<file path="config.mk">
export PLATFORM = ihp-sg13g2
export DESIGN_NAME = data_unbuffer_flat
export DESIGN_NICKNAME = d
export VERILOG_FILES = /design/src/rtl/data_unbuffer_pkg.sv /design/src/rtl/data_unbuffer_if.sv /design/src/rtl/data_unbuffer_lane_priority_enc.sv /design/src/rtl/data_unbuffer.sv /design/src/flat_wrapper.sv
export SDC_FILE = /design/constraint.sdc
export NUM_CORES = 1
export LEC_CHECK = 0
export BUFFER_PORTS_ARGS = -buffer_cell sg13g2_buf_1
export CORE_ASPECT_RATIO = 1.25
export CORE_MARGIN = 18
export CORE_UTILIZATION = 50
export DETAILED_ROUTE_END_ITERATION = 12
export PLACE_DENSITY = 0.79
export SLEW_MARGIN = 0
export SYNTH_ARGS = -nofsm -noshare
export SYNTH_HDL_FRONTEND = slang
export SYNTH_SLANG_ARGS = --single-unit
</file>
<file path="constraint.sdc">
create_clock -name clk -period 1.71 [get_ports clk]
set_input_delay 0.171 -clock clk [delete_from_list [all_inputs] [get_ports clk]]
set_output_delay 0.171 -clock clk [all_outputs]
set_load 0.01 [all_outputs]
</file>
<file path="src/rtl/data_unbuffer_pkg.sv">
// rtl/data_unbuffer_pkg.sv - shared constants and state encodings for the lane scatter path
package data_unbuffer_pkg;

  // Default geometry, shared with the data_buffer compaction side
  localparam int DU_NUM_LANES = 16;
  localparam int DU_DATA_W    = 32;
  localparam int DU_CURSOR_W  = $clog2(DU_NUM_LANES);

  typedef logic [1:0] state_t;

  // Encodings match the data_buffer encoder so state can be compared across blocks
  localparam logic [1:0] ST_IDLE = 2'd0;
  localparam logic [1:0] ST_FILL = 2'd1;
  localparam logic [1:0] ST_HOLD = 2'd2;

endpackage

</file>
<file path="src/rtl/data_unbuffer_if.sv">
// rtl/data_unbuffer_if.sv - mask, packed-word and expanded-frame handshakes
interface data_unbuffer_if
  import data_unbuffer_pkg::*;
#(
  parameter int NUM_LANES = DU_NUM_LANES,
  parameter int DATA_W    = DU_DATA_W
);
  logic                        mask_valid;
  logic                        mask_ready;
  logic [NUM_LANES-1:0]        mask_in;
  logic                        word_valid;
  logic                        word_ready;
  logic [DATA_W-1:0]           word_in;
  logic                        out_valid;
  logic                        out_ready;
  logic [NUM_LANES-1:0]        out_mask;
  logic [NUM_LANES*DATA_W-1:0] lanes_out;

  // Producer/consumer side of the link
  modport master (
    output mask_valid, mask_in, word_valid, word_in, out_ready,
    input  mask_ready, word_ready, out_valid, out_mask, lanes_out
  );

  // The unbuffer block itself
  modport slave (
    input  mask_valid, mask_in, word_valid, word_in, out_ready,
    output mask_ready, word_ready, out_valid, out_mask, lanes_out
  );
endinterface

</file>
<file path="src/rtl/data_unbuffer_lane_priority_enc.sv">
// rtl/data_unbuffer_lane_priority_enc.sv - lowest-set-bit index and any-set flag
module lane_priority_enc #(
  parameter int N = 16,
  parameter int W = $clog2(N)
) (
  input  logic [N-1:0] vec,
  output logic [W-1:0] idx,
  output logic         any
);

  // Scan from the top down so the lowest set bit is the last one written
  always_comb begin
    idx = '0;
    any = 1'b0;
    for (int i = N - 1; i >= 0; i--) begin
      if (vec[i]) begin
        idx = W'(i);
        any = 1'b1;
      end
    end
  end

endmodule

</file>
<file path="src/rtl/data_unbuffer.sv">
// rtl/data_unbuffer.sv - scatters serially received packed words back to their lanes
module data_unbuffer
  import data_unbuffer_pkg::*;
#(
  parameter int NUM_LANES = DU_NUM_LANES,
  parameter int DATA_W    = DU_DATA_W
) (
  input  logic            clk,
  input  logic            rst_n,
  input  logic            flush,
  data_unbuffer_if.slave  bus
);

  localparam int CURSOR_W = $clog2(NUM_LANES);

  state_t                      state;
  logic [NUM_LANES-1:0]        remaining;
  logic [NUM_LANES-1:0]        out_mask_q;
  logic [NUM_LANES-1:0]        enc_vec;
  logic [NUM_LANES-1:0]        cur_onehot;
  logic [NUM_LANES-1:0]        rem_after;
  logic [CURSOR_W-1:0]         cursor;
  logic                        enc_any;
  logic                        mask_fire;
  logic                        word_fire;
  logic [DATA_W-1:0]           lane_q [NUM_LANES];
  logic [NUM_LANES*DATA_W-1:0] lanes_flat;

  // In IDLE the encoder looks at the incoming mask so a zero mask is seen directly;
  // in FILL it tracks the lanes still waiting for a word.
  assign enc_vec = (state == ST_IDLE) ? bus.mask_in : remaining;

  lane_priority_enc #(
    .N (NUM_LANES),
    .W (CURSOR_W)
  ) u_enc (
    .vec (enc_vec),
    .idx (cursor),
    .any (enc_any)
  );

  assign cur_onehot = {{(NUM_LANES-1){1'b0}}, 1'b1} << cursor;
  assign rem_after  = remaining & ~cur_onehot;

  // flush voids any handshake that would otherwise land in the same cycle
  assign mask_fire = bus.mask_valid && (state == ST_IDLE) && !flush;
  assign word_fire = bus.word_valid && (state == ST_FILL) && !flush;

  // Handshake outputs come from state alone
  assign bus.mask_ready = (state == ST_IDLE);
  assign bus.word_ready = (state == ST_FILL);
  assign bus.out_valid  = (state == ST_HOLD);
  assign bus.out_mask   = out_mask_q;
  assign bus.lanes_out  = lanes_flat;

  // Frame sequencing plus the remaining-lane and captured-mask registers
  always_ff @(posedge clk or negedge rst_n) begin
    if (!rst_n) begin
      state      <= ST_IDLE;
      remaining  <= '0;
      out_mask_q <= '0;
    end else if (flush) begin
      state      <= ST_IDLE;
      remaining  <= '0;
      out_mask_q <= '0;
    end else begin
      case (state)
        ST_IDLE: begin
          if (mask_fire) begin
            out_mask_q <= bus.mask_in;
            remaining  <= bus.mask_in;
            state      <= enc_any ? ST_FILL : ST_HOLD;
          end
        end
        ST_FILL: begin
          if (word_fire) begin
            remaining <= rem_after;
            if (rem_after == '0) begin
              state <= ST_HOLD;
            end
          end
        end
        ST_HOLD: begin
          if (bus.out_ready) begin
            state <= ST_IDLE;
          end
        end
        default: begin
          state <= ST_IDLE;
        end
      endcase
    end
  end

  for (genvar k = 0; k < NUM_LANES; k++) begin : g_lane
    // Lane k clears on a new frame or flush and loads when the cursor points at it
    always_ff @(posedge clk or negedge rst_n) begin
      if (!rst_n) begin
        lane_q[k] <= '0;
      end else if (flush || mask_fire) begin
        lane_q[k] <= '0;
      end else if (word_fire && (cursor == CURSOR_W'(k))) begin
        lane_q[k] <= bus.word_in;
      end
    end

    assign lanes_flat[k*DATA_W +: DATA_W] = lane_q[k];
  end

endmodule

</file>
<file path="src/flat_wrapper.sv">
// flat-port wrapper written by rule: the top's interface ports become plain ports
module data_unbuffer_flat import data_unbuffer_pkg::*;
#(
  parameter int NUM_LANES = DU_NUM_LANES,
  parameter int DATA_W    = DU_DATA_W
)
  (clk, rst_n, flush, bus_mask_valid, bus_mask_in, bus_word_valid, bus_word_in, bus_out_ready, bus_mask_ready, bus_word_ready, bus_out_valid, bus_out_mask, bus_lanes_out);
  data_unbuffer_if #(.NUM_LANES(NUM_LANES), .DATA_W(DATA_W)) bus_i ();
  input  logic clk;
  input  logic rst_n;
  input  logic flush;
  input wire logic [$bits(bus_i.mask_valid)-1:0] bus_mask_valid;
  input wire logic [$bits(bus_i.mask_in)-1:0] bus_mask_in;
  input wire logic [$bits(bus_i.word_valid)-1:0] bus_word_valid;
  input wire logic [$bits(bus_i.word_in)-1:0] bus_word_in;
  input wire logic [$bits(bus_i.out_ready)-1:0] bus_out_ready;
  output wire logic [$bits(bus_i.mask_ready)-1:0] bus_mask_ready;
  output wire logic [$bits(bus_i.word_ready)-1:0] bus_word_ready;
  output wire logic [$bits(bus_i.out_valid)-1:0] bus_out_valid;
  output wire logic [$bits(bus_i.out_mask)-1:0] bus_out_mask;
  output wire logic [$bits(bus_i.lanes_out)-1:0] bus_lanes_out;
  assign bus_i.mask_valid = bus_mask_valid;
  assign bus_i.mask_in = bus_mask_in;
  assign bus_i.word_valid = bus_word_valid;
  assign bus_i.word_in = bus_word_in;
  assign bus_i.out_ready = bus_out_ready;
  assign bus_mask_ready = bus_i.mask_ready;
  assign bus_word_ready = bus_i.word_ready;
  assign bus_out_valid = bus_i.out_valid;
  assign bus_out_mask = bus_i.out_mask;
  assign bus_lanes_out = bus_i.lanes_out;
  data_unbuffer #(.NUM_LANES(NUM_LANES), .DATA_W(DATA_W)) u_core (.clk(clk), .rst_n(rst_n), .flush(flush), .bus(bus_i));
endmodule
</file>
==> results of run 1 <==
==> repair_timing <==
action,4_1_cts,5_1_grt
gates resized for setup,251,275
hold buffers,7,0
endpoints found under the hold margin,7,0
setup buffers,45,23
gates cloned,0,0
pin swaps,95,100
endpoints found under the setup margin,527,538
==> worst paths after layout <==
path                                            from                         to  cells after the start
max reg2reg                          u_core.state[1]  u_core.bus.lanes_out[314]                     16
max in group asynchronous                      rst_n   u_core.bus.lanes_out[59]                      5
min reg2reg                u_core.bus.lanes_out[360]  u_core.bus.lanes_out[360]                      2
min in group asynchronous                      rst_n  u_core.bus.lanes_out[153]                      2
min                                   bus_word_in[9]  u_core.bus.lanes_out[489]                      3
max                                  u_core.state[1]  u_core.bus.lanes_out[314]                     16
==> synth_stat cells <==
cell type | instances | area [um^2]
and2_1 | 10 | 90.7
inv_8 | 1 | 18.1
mux2_1 | 8 | 145
buf_4 | 55 | 798
nor3_2 | 3 | 49.0
dfrbpq_1 | 546 | 26700
or2_2 | 1 | 10.9
buf_1 | 125 | 907
a221oi_1 | 9 | 131
nor3_1 | 6 | 54.4
nand2b_1 | 10 | 90.7
o21ai_1 | 25 | 227
nor2b_1 | 15 | 136
and4_1 | 1 | 14.5
nor2_1 | 35 | 254
a21oi_1 | 478 | 4340
nor2_2 | 3 | 32.7
nor4_1 | 10 | 109
nand4_1 | 2 | 21.8
mux2_2 | 1 | 20.0
a21oi_2 | 65 | 943
nand2_2 | 61 | 664
buf_16 | 9 | 408
or4_1 | 3 | 43.5
and3_1 | 1 | 12.7
nand3_1 | 1 | 9.07
inv_1 | 25 | 136
buf_8 | 66 | 1560
or3_1 | 7 | 88.9
a21o_1 | 13 | 165
a22oi_1 | 22 | 239
buf_2 | 60 | 544
or2_1 | 12 | 109
nand2_1 | 1009 | 7320
and2_2 | 3 | 32.7
nor4_2 | 5 | 109
==> cell type report <==
class | count | area share
clock buffer | 98 | 0.0711
inverter | 26 | 0.00247
multi-input combinational | 1819 | 0.273
sequential | 546 | 0.428
timing repair buffer | 1275 | 0.226
==> power by group through the flow <==
stage	registers (W)	logic [W]	clock network, W
6_report	0.0175	0.00179	0.0124
5_1_grt	0.0175	0.00191	0.0128
4_1_cts	0.0175	0.00165	0.0123
3_5_place_dp	0.0176	0.00151	0
3_3_place_gp	0.0176	0.00148	0
2_1_floorplan	0.0176	0.000761	0
==> worst max-delay path, stage by stage, from the launching register on <==
cell and delay (ns):
dfrbpq_1 0.18, or2_2 0.13, buf_1 0.10, buf_8 0.09, buf_16 0.07, a21o_1 0.12, buf_1 0.09, o21ai_1 0.07
a221oi_1 0.22, or2_1 0.14, and2_2 0.13, buf_8 0.08, and2_2 0.15, buf_16 0.11, buf_16 0.08, nand2_2 0.07
a21oi_2 0.11
==> registers in the layout (all words and copies together) (netlist names) <==
register              count
u_core.state              2
u_core.remaining         16
u_core.bus.lanes_out    512
u_core.bus.out_mask      16
==> cell families after synthesis <==
group / count (synthesis)
multiplexers: 9
AO/OA/AOI/OAI: 612
buffers and inverters: 341
AND/OR/NAND/NOR: 1198
flip-flops: 546
==> metrics by stage <==
stage               std cells   util  cell area [um^2]  setup WS [ns]  hold WS (ns)
finish                   3764  0.674             62500         -0.376        0.0969
global route             3764  0.674             62500         -0.516        0.0486
CTS                      3746  0.653             60600         -0.241        0.0224
detailed placement       3598  0.581             53900         -0.469         0.285
global placement         3590  0.580             53800         -0.350         0.282
floorplan                2706      -             47200         -0.127         0.265
==> metal layers <==
metal / vias to the layer above / routed length [um] / part of all wire / global-route usage
Metal1: 11303 / - / - / -
Metal2: 12049 / 68600 / 0.47 / 0.370
Metal3: 1611 / 65700 / 0.45 / 0.248
Metal4: 70 / 12000 / 0.082 / 0.0123
Metal5: - / 989 / 0.0067 / 0.00142
==> reports/metrics.csv, run 1 <==
stage,metric,value,unit
placement,hpwl,105000,um
clock_tree,cts_buffers,86,
cells_and_area,multi_input_area,17100,um^2
yosys,synth_comb_area_leader,simple AND/OR/NAND/NOR gates,
grt,grt.overflow.total,0,
pwr,p_int,0.0264,W
placement,portBuffers,584,
floorplanning,core_area,92800,um^2
floorplanning,io_pins,585,
pwr,p_sw,0.00529,W
route,ant_nets,0,
cells_and_area,layout.nets,3808,
route,dr.pass1.iters,5,
sta,slew_violations,0,
yosys,synth_seq_cells,546,
pwr,power_density,506,nW/um^2
clock_tree,clk_latency,0.33,ns
floorplanning,rows,90,
grt,grt_start_max_net_pins,17,
cells_and_area,final_common_cell,buf_1,
sta,rsz0062_at_grt,yes,
yosys,synth_compound_area_frac,0.130,
clock_tree,cts_tree,done,
sta,hold_violations,0,
clock_tree,clock-root-buffer,buf_16,
pwr,pwr-share-seq,0.552,
yosys,synth_cells,2706,
yosys,synth.avg_cell_area,17.2,um^2
pwr,p_comb_frac,0.056,
floorplanning,die_w,309,um
critical_path,critical_path_arrival,2.27,ns
cells_and_area,layout_common_cells,"buf_1 (934), nand2_1 (793), dfrbpq_1 (545)",
floorplanning,dieHeight,377,um
placement,gp_congestion,0.615,
cells_and_area,regArea,26700,um^2
route,viasPerCell,6.65,
floorplanning,dieArea,117000,um^2
cells_and_area,num_antenna_cells,0,
sta,tns,-123.22,ns
clock_tree,clockBufferDepth,3,
critical_path,critPathLaunchType,flop,
sta,finalSetupViolCount,528,
pwr,switching_share,0.167,
clock_tree,htree_levels,4,
grt,antenna_found_initial,0,
critical_path,path_class,reg -> reg,
sta,post-route-period-util,1.22,
sta,fin_ws,-0.376,ns
sta,max_freq,0.479,GHz
run_status,outcome,finished with violations,
yosys,yosysUniqueCellTypes,36,
sta,max_slew_margin,0.830,
run_status,violations,"fanout limit, setup timing",
critical_path,critPathRequiredTime,1.89,ns
sta,drv_fanout,1,
pwr,finalPower,0.0317,W
critical_path,critPathMaxFanout,8,
grt,grtUsageTotal,0.155,
sta,skew,0.00778,ns
worst_hold_path,hold_path_class,in -> reg,
route,drc,0,
yosys,syn-num-nets,2760,
pwr,clkPwrFrac,0.392,
grt,grt_pass1_vias,23766,
floorplanning,num_tap_cells,0,
cells_and_area,areaGrowthSynthToFinish,34.3,%
clock_tree,clkTransAtPathRegs,0.03,ns
critical_path,r2r_setup_slack,-0.38,ns
route,drt-total-wl,147000,um
cells_and_area,drive_above_1_share,0.251,
grt,grt_pass1_wl,205000,um
pwr,vdd_drop_max,25900,uV
yosys,netlist_area,46600,um^2
yosys,synth-xor-area-share,0,
route,wl_per_cell,39.1,um
cells_and_area,nFillCells,3831,
yosys,ys_seq_area_frac,0.574,
yosys,synth-simple-area-share,0.199,
route,vias,25033,
sta,fin_crit,2.09,ns
clock_tree,cts_sinks,546,
job,maxCapViolations,0,
floorplanning,initial_utilization,0.502,
yosys,yosysWarningCount,1,
sta,worst_pin_slew,0.427,ns
route,drt_iter0_markers,2009,
pwr,leakage,2480,nW
yosys,synthMuxAreaShare,0.00354,
critical_path,end_kind,flop,
(Power assumes the default switching activity.)
==> run 2, diff against run 1 <==
--- a/config.mk
+++ b/config.mk
@@ -5,12 +5,13 @@
 export SDC_FILE = /design/constraint.sdc
 export NUM_CORES = 1
 export LEC_CHECK = 0
+export ABC_AREA = 1
 export BUFFER_PORTS_ARGS = -buffer_cell sg13g2_buf_1
 export CORE_ASPECT_RATIO = 1.25
 export CORE_MARGIN = 18
-export CORE_UTILIZATION = 50
+export CORE_UTILIZATION = 48
 export DETAILED_ROUTE_END_ITERATION = 12
-export PLACE_DENSITY = 0.79
+export PLACE_DENSITY = 0.77
 export SLEW_MARGIN = 0
 export SYNTH_ARGS = -nofsm -noshare
 export SYNTH_HDL_FRONTEND = slang
==> run 2 against run 1 <==
  * The run still ends with fanout limit, setup timing unresolved
  * Clock power is essentially flat
  * Power grew 45%
  * First-iteration DRC count grew 1.3%
  * Non-clock buffer count shrank 64
  * Sequential cell count is the same
  * Critical path depth grew 7
  * Synthesized area shrank 12%
  * Synthesized cell count shrank 27%
  * Routed wire length shrank 8.1%
  * Via count shrank 15%
  * Fmax shrank 8.2%
  * Global-route usage shrank 0.36 points
==> reports/metrics.csv, run 2 <==
stage,metric,value,unit
clock_tree,clkTransAtPathRegs,0.03,ns
cells_and_area,nFillCells,3218,
cells_and_area,multi_input_area,11900,um^2
grt,grt.overflow.total,0,
floorplanning,die_w,297,um
sta,drv_fanout,1,
route,vias,21218,
worst_hold_path,hold_path_class,in -> reg,
floorplanning,dieHeight,362,um
critical_path,path_buf_inv,3,
critical_path,crit_chain,nor2_2 -> buf_8 -> buf_16 -> nand2_2 -> o21ai_1 -> nand2_1 -> o21ai_1 -> a21oi_1 -> or2_1 -> a21oi_2 -> inv_4 -> nor2_2 -> nand2_2 -> nor2_2 -> nor2_2 -> nor2_2 -> nand2_2 -> nor2_2 -> nand3_1 -> nand2_2 -> nand2_2 -> nand2_2 -> nand2_2,
cells_and_area,layout.nets,3157,
yosys,synth_cells,1967,
yosys,synth.most_common_cell,dfrbpq_1,
critical_path,crit_family,simple AND/OR/NAND/NOR gates,
route,wl_metal3,60400,um
pwr,power_density,773,nW/um^2
route,ant_nets,0,
sta,skew,0.0126,ns
route,wl_per_cell,43.5,um
floorplanning,num_tap_cells,0,
route,dr.pass1.iters,5,
placement,portBuffers,584,
yosys,synthTopCellsByCount,"dfrbpq_1 (546), nand2_1 (432), o21ai_1 (416), mux2_1 (152), inv_1 (69)",
clock_tree,cts_buffers,86,
sta,post-route-period-util,1.33,
critical_path,cp_slowest_cell,dfrbpq_2,
grt,grt_start_max_net_pins,17,
sta,max_slew_margin,0.785,
sta,max_freq,0.440,GHz
sta,fin_ws,-0.562,ns
yosys,yosysTopAreaCellShare,0.655,
pwr,vdd_drop_max,24400,uV
sta,worst_pin_slew,0.539,ns
yosys,synthFlopType,dfrbpq_1,
grt,metal4_usage,0.0105,
pwr,finalPower,0.0458,W
critical_path,critical_path_arrival,2.49,ns
grt,antenna_found_initial,0,
cells_and_area,layout_common_cells,"buf_1 (878), dfrbpq_1 (544), o21ai_1 (416)",
route,viasPerCell,6.82,
yosys,synth.avg_cell_area,20.8,um^2
run_status,outcome,finished with violations,
route,wl_metal2,64000,um
placement,dpl_cell_area,49200,um^2
floorplanning,core_area,84700,um^2
clock_tree,htree_levels,4,
grt,grt_use_metal2,0.364,
floorplanning,initial_utilization,0.482,
job,maxCapViolations,0,
route,drc,0,
cells_and_area,regArea,26800,um^2
sta,rsz0062_at_grt,yes,
critical_path,cp_common_cell,nand2_2,
clock_tree,clockBufferDepth,3,
route,drt-total-wl,135000,um
route,drt_iter0_markers,2036,
critical_path,critPathLaunchType,flop,
clock_tree,cts_sinks,546,
placement,hpwl,91300,um
critical_path,path_class,reg -> reg,
cells_and_area,drive_above_1_share,0.207,
yosys,yosysUniqueCellTypes,28,
cells_and_area,largest_reg_flops,512,
sta,hold_violations,0,
sta,fin_crit,2.27,ns
grt,grt_pass1_vias,20095,
yosys,ys_seq_area_frac,0.655,
cells_and_area,stdcell_area,59200,um^2
cells_and_area,num_antenna_cells,0,
cells_and_area,final_util,0.699,
critical_path,max_stage_delay,0.18,ns
yosys,synth_top_area_cell,dfrbpq_1,
run_status,violations,"fanout limit, setup timing",
critical_path,critPathMaxFanout,8,
grt,grt_pass1_wl,182000,um
floorplanning,rows,86,
cells_and_area,final_common_cell,buf_1,
grt,grtUsageTotal,0.152,
clock_tree,clock-root-buffer,buf_16,
floorplanning,dieArea,108000,um^2
yosys,synth_seq_cells,546,
yosys,synth.area.top_cells,"dfrbpq_1 (65%), o21ai_1 (9.2%), nand2_1 (7.7%)",
sta,finalSetupViolCount,529,
yosys,netlist_area,40900,um^2
yosys,syn-num-nets,2021,
yosys,yosysWarningCount,1,
clock_tree,clk_latency,0.33,ns
critical_path,critPathRequiredTime,1.93,ns
clock_tree,cts_tree,done,
placement,gp_congestion,0.646,
grt,metal3_usage,0.244,
floorplanning,io_pins,585,
route,metal4_length,10400,um
sta,slew_violations,0,
sta,tns,-225.70,ns
pwr,leakage,2270,nW
cells_and_area,areaGrowthSynthToFinish,44.9,%
critical_path,end_kind,flop,
grt,busiest_layer,Metal2,
run 2: area by class of cell:
type | count | share of cell area
Clock buffer | 98 | 0.0751
Multi-Input combinational cell | 1173 | 0.202
Timing Repair Buffer | 1211 | 0.260
Inverter | 85 | 0.0113
Sequential cell | 546 | 0.452
run 2: worst paths after layout:
check / startpoint / endpoint / slack (ns) / cells after the start
max: u_core.state[1] / u_core.state[0] / -0.56 / 23
min: bus_mask_in[0] / u_core.bus.out_mask[0] / 0.06 / 3
max reg2reg: u_core.state[1] / u_core.state[0] / -0.56 / 23
min reg2reg: u_core.bus.lanes_out[187] / u_core.bus.lanes_out[187] / 0.29 / 2
max in group asynchronous: rst_n / u_core.bus.lanes_out[146] / 0.58 / 6
min in group asynchronous: rst_n / u_core.bus.lanes_out[314] / 0.57 / 2
run 2: metal layers:
layer | vias up | share of wire
Metal4 | 54 | 0.077
Metal5 | - | 0.0039
Metal2 | 10455 | 0.47
Metal3 | 1426 | 0.45
Metal1 | 9283 | -
run 2: per-stage QoR:
stage          std cells  setup slack [ns]  hold slack, ns
6_report            3113            -0.562          0.0637
4_1_cts             3072            -0.434         0.00628
2_1_floorplan       1967            -0.219           0.268
3_5_place_dp        2906            -0.612           0.279
3_3_place_gp        2901            -0.456           0.274
5_1_grt             3113            -0.734          0.0136
run 2: kinds of logic (layout without fill, tap and decap cells):
logic type / after synthesis / in the layout / share of synthesized area
muxes: 152 / 152 / 0.0675
AOI/OAI and AO/OA: 440 / 440 / 0.0996
and+or+nand+nor: 581 / 581 / 0.111
DFF: 546 / 546 / 0.655
buffers and inverters: 248 / 1394 / 0.0675
run 2: where the power goes:
group          total [W]  switching, W  internal (W)
registers         0.0220       0.00129        0.0207
clock network     0.0125       0.00418       0.00832
logic             0.0113       0.00570       0.00560
run 2: timing repair:
item / in CTS / in global routing
hold buffers: 0 / 0
pin swaps: 66 / 70
setup endpoints to repair: 529 / 533
resized for setup: 339 / 154
setup buffers: 69 / 61
run 2: worst min-delay path, cell delays in order:
cell	delay, ns
buf_1	0.07
nand3_1	0.06
o21ai_1	0.05
